==> config.mk <==
export PLATFORM = ihp-sg13g2
export DESIGN_NAME = scaler_ctrl
export DESIGN_NICKNAME = d
export VERILOG_FILES = /design/src/rtl/scaler_ctrl.sv
export SDC_FILE = /design/constraint.sdc
export NUM_CORES = 1
export LEC_CHECK = 0
export BUFFER_PORTS_ARGS = -buffer_cell sg13g2_buf_1
export CORE_MARGIN = 25
export CORE_UTILIZATION = 40
export CTS_BUF_LIST = sg13g2_buf_8
export CTS_CLUSTER_SIZE = 5
export DETAILED_ROUTE_END_ITERATION = 10
export GPL_ROUTABILITY_DRIVEN = 0
export HOLD_SLACK_MARGIN = 0.12
export PLACE_DENSITY_LB_ADDON = 0.15
export REMOVE_ABC_BUFFERS = 1
export SETUP_SLACK_MARGIN = 0.02
export SYNTH_ARGS = -nofsm -noshare
export SYNTH_HDL_FRONTEND = slang
export SYNTH_SLANG_ARGS = --single-unit
==> constraint.sdc <==
create_clock -name clk -period 3.6 [get_ports clk]
set_clock_uncertainty 0.05 [all_clocks]
set_input_delay 0.72 -clock clk [delete_from_list [all_inputs] [get_ports clk]]
set_output_delay 0.72 -clock clk [all_outputs]
set_load 0.05 [all_outputs]
==> src/rtl/scaler_ctrl.sv <==
// Scaler configuration sequencer: validates geometry, divides out steps, commits at frame start.
// Optional SCALER_CTRL_BLANK_COMMIT_EN: commit during vertical blanking instead of on vs rise.
module scaler_ctrl #(
  parameter int SCALE_STEP       = 128,
  parameter int LINE_IN_SIZE_MAX = 1024,
  parameter int SIZE_WIDTH       = 16,
  parameter int STEP_WIDTH       = 16
) (
  input  logic                  clk,
  input  logic                  rst_n,
  input  logic [SIZE_WIDTH-1:0] cfg_in_w,
  input  logic [SIZE_WIDTH-1:0] cfg_in_h,
  input  logic [SIZE_WIDTH-1:0] cfg_out_w,
  input  logic [SIZE_WIDTH-1:0] cfg_out_h,
  input  logic                  cfg_vld,
  output logic                  cfg_rdy,
  input  logic                  vs_i,
  output logic [STEP_WIDTH-1:0] reg_h_scale_step,
  output logic [STEP_WIDTH-1:0] reg_v_scale_step,
  output logic [SIZE_WIDTH-1:0] reg_v_scale_inline_size,
  output logic                  busy,
  output logic                  cfg_err,
  output logic                  applied
);

  localparam int SH = $clog2(SCALE_STEP);
  localparam int DW = SIZE_WIDTH + SH;
  localparam int CW = $clog2(DW + 1);
  localparam logic [CW-1:0] LAST = CW'(DW - 1);
  localparam logic [SIZE_WIDTH-1:0] LMAX = SIZE_WIDTH'(LINE_IN_SIZE_MAX);
  localparam logic [SIZE_WIDTH-1:0] INL_RST = SIZE_WIDTH'(LINE_IN_SIZE_MAX - 1);
  localparam logic [STEP_WIDTH-1:0] UNITY = STEP_WIDTH'(SCALE_STEP);
  localparam logic [DW-1:0] QMAX = DW'((64'd1 << STEP_WIDTH) - 64'd1);

  typedef enum logic [2:0] {
    IDLE, CHK, DIV_H, DIV_V, PEND, COMMIT
  } state_e;

  state_e                state_q;
  logic [SIZE_WIDTH-1:0] in_w_q, in_h_q, out_w_q, out_h_q;
  logic [SIZE_WIDTH-1:0] rem_q, den_q;
  logic [DW-1:0]         quo_q;
  logic [CW-1:0]         cnt_q;
  logic [STEP_WIDTH-1:0] h_sh_q, v_sh_q, h_q, v_q;
  logic [SIZE_WIDTH-1:0] inl_q;
  logic                  err_q, app_q;

  // Restoring divider step: remainder and dividend/quotient shift together.
  logic [SIZE_WIDTH:0]   shl;
  logic [SIZE_WIDTH-1:0] diff, rem_nx;
  logic                  qbit;
  logic [DW-1:0]         quo_nx;

  assign shl    = {rem_q, quo_q[DW-1]};
  assign qbit   = (shl >= {1'b0, den_q});
  assign diff   = shl[SIZE_WIDTH-1:0] - den_q;
  assign rem_nx = qbit ? diff : shl[SIZE_WIDTH-1:0];
  assign quo_nx = {quo_q[DW-2:0], qbit};

  logic bad;
  assign bad = (out_w_q == '0) || (out_h_q == '0) ||
               (in_w_q == '0) || (in_h_q == '0) ||
               (in_w_q > LMAX) || (out_w_q > LMAX);

  logic commit_ev;
`ifdef SCALER_CTRL_BLANK_COMMIT_EN
  assign commit_ev = !vs_i;
`else
  logic vs_r_q;
  always_ff @(posedge clk) begin
    if (!rst_n) vs_r_q <= 1'b0;
    else        vs_r_q <= vs_i;
  end
  assign commit_ev = vs_i & !vs_r_q;
`endif

  always_ff @(posedge clk) begin
    if (!rst_n) begin
      state_q <= IDLE;
      in_w_q  <= '0;
      in_h_q  <= '0;
      out_w_q <= '0;
      out_h_q <= '0;
      rem_q   <= '0;
      den_q   <= '0;
      quo_q   <= '0;
      cnt_q   <= '0;
      h_sh_q  <= UNITY;
      v_sh_q  <= UNITY;
      h_q     <= UNITY;
      v_q     <= UNITY;
      inl_q   <= INL_RST;
      err_q   <= 1'b0;
      app_q   <= 1'b0;
    end else begin
      err_q <= 1'b0;
      app_q <= 1'b0;
      unique case (state_q)
        IDLE: begin
          if (cfg_vld) begin
            in_w_q  <= cfg_in_w;
            in_h_q  <= cfg_in_h;
            out_w_q <= cfg_out_w;
            out_h_q <= cfg_out_h;
            state_q <= CHK;
          end
        end
        CHK: begin
          if (bad) begin
            err_q   <= 1'b1;
            state_q <= IDLE;
          end else begin
            rem_q   <= '0;
            quo_q   <= DW'(in_w_q) << SH;
            den_q   <= out_w_q;
            cnt_q   <= '0;
            state_q <= DIV_H;
          end
        end
        DIV_H: begin
          rem_q <= rem_nx;
          quo_q <= quo_nx;
          cnt_q <= cnt_q + 1'b1;
          if (cnt_q == LAST) begin
            if (quo_nx > QMAX) begin
              err_q   <= 1'b1;
              state_q <= IDLE;
            end else begin
              h_sh_q  <= STEP_WIDTH'(quo_nx);
              rem_q   <= '0;
              quo_q   <= DW'(in_h_q) << SH;
              den_q   <= out_h_q;
              cnt_q   <= '0;
              state_q <= DIV_V;
            end
          end
        end
        DIV_V: begin
          rem_q <= rem_nx;
          quo_q <= quo_nx;
          cnt_q <= cnt_q + 1'b1;
          if (cnt_q == LAST) begin
            if (quo_nx > QMAX) begin
              err_q   <= 1'b1;
              state_q <= IDLE;
            end else begin
              v_sh_q  <= STEP_WIDTH'(quo_nx);
              state_q <= PEND;
            end
          end
        end
        PEND: begin
          if (commit_ev) begin
            h_q     <= h_sh_q;
            v_q     <= v_sh_q;
            inl_q   <= out_w_q - 1'b1;
            app_q   <= 1'b1;
            state_q <= COMMIT;
          end
        end
        COMMIT: state_q <= IDLE;
        default: state_q <= IDLE;
      endcase
    end
  end

  assign cfg_rdy                 = (state_q == IDLE);
  assign busy                    = !cfg_rdy;
  assign cfg_err                 = err_q;
  assign applied                 = app_q;
  assign reg_h_scale_step        = h_q;
  assign reg_v_scale_step        = v_q;
  assign reg_v_scale_inline_size = inl_q;

endmodule

**Word-level counts from Yosys, hierarchy flattened**

Cells that the tools add are included.

- $add $sub $neg: 3
- $lt $le $gt $ge: 4
- Equal/unequal tests: 11
- Mux-type cells: 30
- Bitwise operators: 2
- Reduce and logical (&&, ||, !) cells: 23

Operator list:

| kind | number |
|---|---|
| $mux 16 | 7 |
| $mux 23 | 3 |
| $pmux 23 s3 | 1 |
| $logic_not 16->1 | 4 |
| $pmux 16 s3 | 1 |
| $gt 16x11->1 const B | 2 |
| $pmux 16 s2 | 1 |
| $gt 23x16->1 const B | 1 |
| $ge 17x16->1 | 1 |
| $sub 16x1->16 const B | 1 |
| $sub 16x16->16 | 1 |
| $mux 3 | 5 |
| $mux 5 | 3 |
| $pmux 3 s5 | 1 |
| $pmux 5 s3 | 1 |
| $ne 2x2->1 const B | 6 |
| $reduce_and 2->1 | 4 |
| $reduce_and 4->1 | 2 |
| $eq 3x2->1 const B | 2 |
| $reduce_and 3->1 | 2 |
| $add 5x1->5 const B | 1 |
| $eq 5x5->1 const B | 1 |
| $logic_or 1x1->1 | 5 |
| $mux 1 | 4 |
| other kinds (11) | 13 |

- Register bits: 210
- Input bits: 68
- Output and inout port bits: 52
- Logic and storage cells: 90

**Longest topological paths before layout**

Gate-level depths: netlist (run 1).

- Word-level depth: 8
- Gate-level depth with buffers: 14
- Gate-level depth less buffers: 9

**Worst setup path before layout (run 1)**

No wires, ideal clock.

- Path kind: register to output
- Start: reg state_q[2]
- End: out busy
- Arrival time: 1.056 ns
- Required time: 2.830 ns
- Setup slack: 1.774 ns
- Cell stages (with the launch flop): 6
- Buffers on the path: 3
- Cell sequence: dfrbpq_1 -> buf_1 -> nor3_1 -> buf_1 -> buf_1 -> inv_1

- Cells in the longest elaborated chain, start to end: 2

Ends and longest elaborated chain:

| what | RTL line | RTL |
|---|---|---|
| from (decl) | 39 | `state_e state_q;` |
| from (signal assigned) | 79 | `state_q <= IDLE;` |
| from (signal assigned) | 105 | `state_q <= CHK;` |
| from (signal assigned) | 111 | `state_q <= IDLE;` |
| $logic_not 3->1 | 167 | `assign cfg_rdy = (state_q == IDLE);` |
| named net cfg_rdy | 16 | `output logic cfg_rdy,` |
| $logic_not 1->1 | 168 | `assign busy = !cfg_rdy;` |
| to (decl) | 21 | `output logic busy,` |

The timed path passes the listed nets, and every way through them passes these cells.

**Worst setup path in the final report (run 1)**

- Start: reg out_w_q[0]
- End: reg quo_q[8]

- Cells in the longest elaborated chain, start to end: 8
- Elaborated cells between the ends (all ways): 9
- Classes of those cells: 1 x order compare; 1 x eq/ne; 7 x reduce/logical

Ends and longest elaborated chain:

| what | RTL line | RTL |
|---|---|---|
| from (decl) | 40 | `logic [SIZE_WIDTH-1:0] in_w_q, in_h_q, out_w_q, out_h_q;` |
| from (signal assigned) | 103 | `out_w_q <= cfg_out_w;` |
| branches (longest 5 deep; another with $gt 16x11->1) | - |  |
| $logic_or 1x1->1 * | 63 | `(in_w_q > LMAX) \|\| (out_w_q > LMAX);` |
| $ne 2x2->1 (no line) * | - |  |
| $reduce_and 2->1 (no line) * | - |  |
| to (signal assigned) | 114 | `quo_q <= DW'(in_w_q) << SH;` |
| to (signal assigned) | 122 | `quo_q <= quo_nx;` |
| to (signal assigned) | 131 | `quo_q <= DW'(in_h_q) << SH;` |
| to (decl) | 42 | `logic [DW-1:0] quo_q;` |

Every way passes the cells marked *.
A chain may end at the register's enable or synchronous reset.

==> results of run 1 <==
[how the worst min path moves through the flow]
stage / endpoint / slack [ns] / cells past startpoint
global placement: reg_h_scale_step[9] / 0.23 / 2
detailed placement: reg_h_scale_step[9] / 0.24 / 2
global route: reg_h_scale_step[12] / 0.26 / 2
finish: reg_v_scale_step[11] / 0.24 / 2
CTS: reg_h_scale_step[9] / 0.24 / 2
floorplan: reg_h_scale_step[10] / 0.22 / 2
[flip-flops by register name, summed over array words and instances, names as in the netlist, 3 cells and up]
register / cells
reg_h_scale_step: 16
quo_q: 23
in_h_q: 16
state_q: 3
rem_q: 16
h_sh_q: 16
in_w_q: 16
out_h_q: 16
reg_v_scale_step: 16
cnt_q: 5
v_sh_q: 16
den_q: 16
reg_v_scale_inline_size: 16
out_w_q: 16
[cell families after synthesis]
group / Yosys count
AND/OR/NAND/NOR: 619
other: 1
AO/OA/AOI/OAI: 276
multiplexers: 13
buffers and inverters: 137
flip-flops: 210
XOR/XNOR: 22
[stage by stage]
step	hold WS (ns)	util	power, mW	instances	setup WS (ns)
after floorplan	0.223	-	3.98	1376	-1.41
after global placement	0.234	0.454	4.26	1608	1.30
after detailed placement	0.237	0.454	4.27	1608	1.25
after CTS	0.242	0.481	6.12	1665	1.23
after global routing	0.259	0.481	6.34	1665	0.991
final	0.242	0.481	6.08	1665	1.22
[worst max-delay path, cell delays in order (launching register included)]
cell and delay, ns:
dfrbpq_1 0.23, nor4_2 0.29, nand4_1 0.38, nor4_2 0.25, nand2b_2 0.10, nand4_1 0.08, a21o_2 0.17, buf_1 0.15
buf_1 0.17, buf_1 0.18, nor2_1 0.07, a221oi_1 0.09, nor2_1 0.05
[power groups by stage]
stage	Clock [mW]	Combinational, mW	Sequential, mW
2_1_floorplan	0	0.596	3.38
4_1_cts	1.87	0.869	3.38
3_3_place_gp	0	0.857	3.40
5_1_grt	1.97	0.977	3.39
6_report	1.84	0.865	3.38
3_5_place_dp	0	0.866	3.40
[cell usage in the layout, fill, tap and decap left out, drive strengths merged, types with 10 or more instances in the layout]
cell type  instances
buf              289
nand2            224
dfrbpq           210
tiehi            210
a21oi            173
nor2             101
nand3             89
o21ai             52
nand2b            41
nor2b             40
nor3              35
and2              27
inv               26
a22oi             24
a221oi            21
nor4              21
xnor2             20
mux2              13
and3              10
[per-layer routing]
metal / up-vias / share of wire
Metal3: 103 / 0.44
Metal1: 5094 / -
Metal2: 4038 / 0.54
Metal5: - / 0
Metal4: 0 / 0.014
[cell type report]
type | instances | area (µm²) | area share
flip-flops and latches | 210 | 10300 | 0.438
multi-input cells | 930 | 8520 | 0.363
repair buffers | 232 | 1690 | 0.0717
tie cells | 210 | 1520 | 0.0648
clock buffers | 57 | 1340 | 0.0572
inverters | 26 | 142 | 0.00602
==> results.sh, run 1 <==
export IMPL_place_area_mm2=0.0222
export IMPL_synthXorXnorAreaFrac=0.0160
export IMPL_synth_most_common_cell="nand2_1"
export IMPL_start_util=0.409
export IMPL_ys_ff_latch=210
export IMPL_hold_buffers=0
export IMPL_grt_ovfl_total=0
export IMPL_yosys_warnings=1
export IMPL_tns_ns=0
export IMPL_vdd_ir_drop_worst_uv=6480
export IMPL_cp_max_fo=8
export IMPL_ys_flop_type="dfrbpq_1"
export IMPL_clk_path_buf_depth=3
export IMPL_drtIter0Drc=391
export IMPL_status="completed"
export IMPL_antenna_found_initial=0
export IMPL_cts_tree="done"
export IMPL_cts_root_buf="buf_8"
export IMPL_power_density_mw_per_mm2=259
export IMPL_path_class="reg -> reg"
export IMPL_p_switching_mw=1.32
export IMPL_relSlewSlack=0.765
export IMPL_core_mm2=0.0488
export IMPL_rsz0062_at_grt="no"
export IMPL_wl_per_cell_um=24.3
export IMPL_start_kind="flop"
export IMPL_synthMuxAreaShare=0.0118
export IMPL_top_usage_layer="Metal2"
export IMPL_syn_area_per_cell_um2=15.6
export IMPL_period_share=0.660
export IMPL_synth_compound_area_frac=0.135
export IMPL_final_hold_violation_count=0
export IMPL_metal3_length_um=17900
export IMPL_fillers=2984
export IMPL_nNetsFinal=1729
export IMPL_htreeDepth=3
export IMPL_dieArea_mm2=0.0747
export IMPL_metal3_usage=0.117
export IMPL_wl_um=40400
export IMPL_design_area_mm2=0.0235
export IMPL_max_freq_mhz=421
export IMPL_die_w_um=273
export IMPL_pin_count=120
export IMPL_grtUsagemetal2=0.178
export IMPL_dp_hpwl_um=32400
export IMPL_crit_start="out_w_q[0]"
export IMPL_yosysUniqueCellTypes=36
export IMPL_clk_latency_ns=0.29
export IMPL_critPathRequiredTime_ns=3.71
export IMPL_worstHoldStart="v_sh_q[11]"
export IMPL_grt_first_pass_wirelength_um=63600
export IMPL_cap_violations=0
export IMPL_yosys_area_share_simple=0.265
export IMPL_drv_fanout=0
export IMPL_vias_per_cell=5.55
export IMPL_postCtsSetupRepairBufs=0
export IMPL_seqPwrFrac=0.555
export IMPL_setup_viol=0
export IMPL_hold_path_class="reg -> reg"
export IMPL_ctsResizeCount=0
export IMPL_p_leak_nw=1660
export IMPL_grt_use_total=0.0721
export IMPL_wl_metal2_um=22000
export IMPL_dr_pass1_iters=4
export IMPL_synthTopCellsByArea="dfrbpq_1 (52%), a21oi_1 (7.9%), nand2_1 (7.8%), nand3_1 (4.0%), nor2_1 (3.7%)"
export IMPL_ant_nets=0
export IMPL_yosysSeqAreaShare=0.516
export IMPL_end_kind="flop"
export IMPL_endpoint="quo_q[8]"
export IMPL_synthCells=1278
export IMPL_synth_area_leader_cell="dfrbpq_1"
export IMPL_grt_pass1_vias=9638
export IMPL_clkPwrFrac=0.302
export IMPL_r2r_start="out_w_q[0]"
export IMPL_clk_transition_reported_paths_ns=0.03
export IMPL_routed_wl_metal4_um=559
export IMPL_use_metal4=0
export IMPL_drc=0
export IMPL_grt_max_degree=9
export IMPL_ff2ff_path_depth=12
export IMPL_dieHeight_um=273
export IMPL_vias=9235
export IMPL_area_growth_pct=17.8
export IMPL_num_rows=58
export IMPL_synth_top_area_share=0.516
export IMPL_antennaDiodeCount=0
export IMPL_finalMaxSlewViolations=0
export IMPL_nWellTaps=0
export IMPL_worst_pin_slew_ns=0.588
export IMPL_reg2reg_slack_ns=1.22
export IMPL_intPower_mw=4.76
export IMPL_p_comb_frac=0.142
export IMPL_synth_top_cells_by_count="nand2_1 (214), dfrbpq_1 (210), a21oi_1 (173), nor2_1 (101), nand3_1 (89)"
export IMPL_cp_arrival_ns=2.49
export IMPL_cts_made_buffers=51
export IMPL_fin_crit_ns=2.38
export IMPL_synth_area_mm2=0.0200
export IMPL_swShare=0.217
export IMPL_r2r_end="quo_q[8]"
export IMPL_drive_gt1_frac=0.0444
export IMPL_clock_sinks=210
export IMPL_synth_comb_area_leader="simple AND/OR/NAND/NOR gates"
export IMPL_io_buffers=119
Note: power is estimated with default switching activity, not from simulation.
==> run 2: changes to the inputs <==
Clock period 3.6 ns to 2.4 ns, I/O delays scaled along.
==> run 2 against run 1 <==
  * Final cell count grew 1.3%
  * Worst setup slack worse by 1.0 ns
  * Register-to-register slack worse by 1.0 ns
==> results.sh, run 2 (synthesis results as in run 1) <==
export IMPL_end_kind="flop"
export IMPL_area_growth_pct=18.6
export IMPL_dr_pass1_iters=4
export IMPL_cts_tree="done"
export IMPL_min_to="reg_v_scale_step[8]"
export IMPL_worstHoldStart="reg_v_scale_step[8]"
export IMPL_finish_utilization=0.485
export IMPL_antennaDiodeCount=0
export IMPL_drv_fanout=0
export IMPL_num_rows=58
export IMPL_clk_latency_ns=0.29
export IMPL_cp_cell_sequence="nor4_1 -> nand4_1 -> nor4_2 -> nand2b_2 -> nand4_1 -> a21o_2 -> buf_1 -> buf_1 -> a22oi_1 -> nor2_1"
export IMPL_grt_use_total=0.0735
export IMPL_fillers=2935
export IMPL_p_comb_frac=0.145
export IMPL_hold_path_class="reg -> reg"
export IMPL_core_mm2=0.0488
export IMPL_critPathRequiredTime_ns=2.51
export IMPL_metal3_length_um=18400
export IMPL_place_area_mm2=0.0223
export IMPL_finalMaxSlewViolations=0
export IMPL_r2r_end="quo_q[4]"
export IMPL_final_cells=1687
export IMPL_start_util=0.409
export IMPL_final_common_cell="buf_1"
export IMPL_intPower_mw=7.16
export IMPL_worst_pin_slew_ns=0.443
export IMPL_cp_max_fo=8
export IMPL_drive_gt1_frac=0.0468
export IMPL_dp_hpwl_um=33100
export IMPL_path_class="reg -> reg"
export IMPL_multi_input_area_mm2=0.00852
export IMPL_drtIter0Drc=370
export IMPL_final_cell_mix="buf_1 (248), nand2_1 (214), dfrbpq_1 (210), tiehi (210), a21oi_1 (173)"
export IMPL_swShare=0.218
export IMPL_pin_count=120
export IMPL_wl_um=41400
export IMPL_ctsResizeCount=0
export IMPL_final_hold_violation_count=0
export IMPL_nWellTaps=0
export IMPL_r2r_start="out_w_q[4]"
export IMPL_place_ws_ns=0.271
export IMPL_ant_nets=0
export IMPL_start_kind="flop"
export IMPL_vias=9374
export IMPL_drc=0
export IMPL_wl_per_cell_um=24.5
export IMPL_largest_register="quo_q"
export IMPL_dieArea_mm2=0.0747
export IMPL_grt_first_pass_wirelength_um=64700
export IMPL_dieHeight_um=273
export IMPL_cts_root_buf="buf_8"
export IMPL_largest_reg_flops=23
export IMPL_postCtsSetupRepairBufs=0
export IMPL_seqPwrFrac=0.554
export IMPL_max_freq_mhz=458
export IMPL_design_area_mm2=0.0237
export IMPL_cp_slowest_stage_delay_ns=0.36
export IMPL_wl_metal2_um=22300
export IMPL_io_buffers=119
export IMPL_htreeDepth=3
export IMPL_period_share=0.911
export IMPL_routed_wl_metal4_um=689
export IMPL_cts_made_buffers=51
export IMPL_status="completed"
export IMPL_setup_viol=0
export IMPL_clk_transition_reported_paths_ns=0.03
export IMPL_relSlewSlack=0.823
export IMPL_p_leak_nw=1660
export IMPL_fin_crit_ns=2.19
export IMPL_cp_arrival_ns=2.29
export IMPL_clkPwrFrac=0.302
export IMPL_tns_ns=0
export IMPL_slowest_stage="nor4_1"
export IMPL_cap_violations=0
export IMPL_power_density_mw_per_mm2=387
export IMPL_antenna_found_initial=0
export IMPL_rsz0062_at_grt="no"
export IMPL_grt_max_degree=9
export IMPL_clk_path_buf_depth=3
export IMPL_grt_pass1_vias=9763
export IMPL_fin_total_pwr_mw=9.15
export IMPL_crit_start="out_w_q[4]"
export IMPL_die_w_um=273
export IMPL_ff2ff_path_depth=10
export IMPL_hold_buffers=0
export IMPL_p_switching_mw=1.99
export IMPL_grt_ovfl_total=0
export IMPL_vias_per_cell=5.56
export IMPL_final_setup_worst_slack_ns=0.214
export IMPL_holdPathStages=2
export IMPL_whs_ns=0.242
export IMPL_reg2reg_slack_ns=0.21
export IMPL_register_area_mm2=0.0103
export IMPL_clock_sinks=210
export IMPL_nNetsFinal=1751
export IMPL_numPlacedInstances=1630
export IMPL_vdd_ir_drop_worst_uv=10200
-- run 2: changes by cell type in the layout (fill, tap and decap cells not counted), sizes merged --
| cell | delta |
|---|---|
| buf | +22 |
-- run 2: metal layers --
| layer | global-route usage | up-vias | part of all wire |
|---|---|---|---|
| Metal4 | 0.00122 | 0 | 0.017 |
| Metal3 | 0.119 | 79 | 0.45 |
| Metal5 | 0 | - | 0 |
| Metal2 | 0.179 | 4141 | 0.54 |
| Metal1 | - | 5154 | - |
-- run 2: worst max-delay path, delay by kind of cell (launching register included) --
kind,cells,cell delay [ns]
simple gates,6,1.13
buf+inv,2,0.38
compound gates,2,0.28
flops,1,0.21
-- run 2: power groups by stage --
stage	sequential, mW	combinational, mW	clock (mW)
final	5.07	1.32	2.76
after detailed placement	5.11	1.33	0
after CTS	5.07	1.33	2.81
after floorplan	5.07	0.894	0
after global routing	5.08	1.50	2.96
after global placement	5.10	1.31	0
-- run 2: worst max-delay path by stage --
| stage | endpoint | slack, ns | depth (start not counted) |
|---|---|---|---|
| 2_1_floorplan | in_h_q[0] | -2.61 | 4 |
| 3_3_place_gp | quo_q[0] | 0.33 | 10 |
| 3_5_place_dp | quo_q[6] | 0.27 | 10 |
| 4_1_cts | quo_q[4] | 0.25 | 10 |
| 5_1_grt | quo_q[0] | 0.02 | 10 |
| 6_report | quo_q[4] | 0.21 | 10 |
-- run 2: final cells by class --
class                           instances  area share
Multi-Input combinational cell        930       0.360
Clock buffer                           57      0.0568
Inverter                               26     0.00598
Tie cell                              210      0.0644
Sequential cell                       210       0.434
Timing Repair Buffer                  254      0.0785
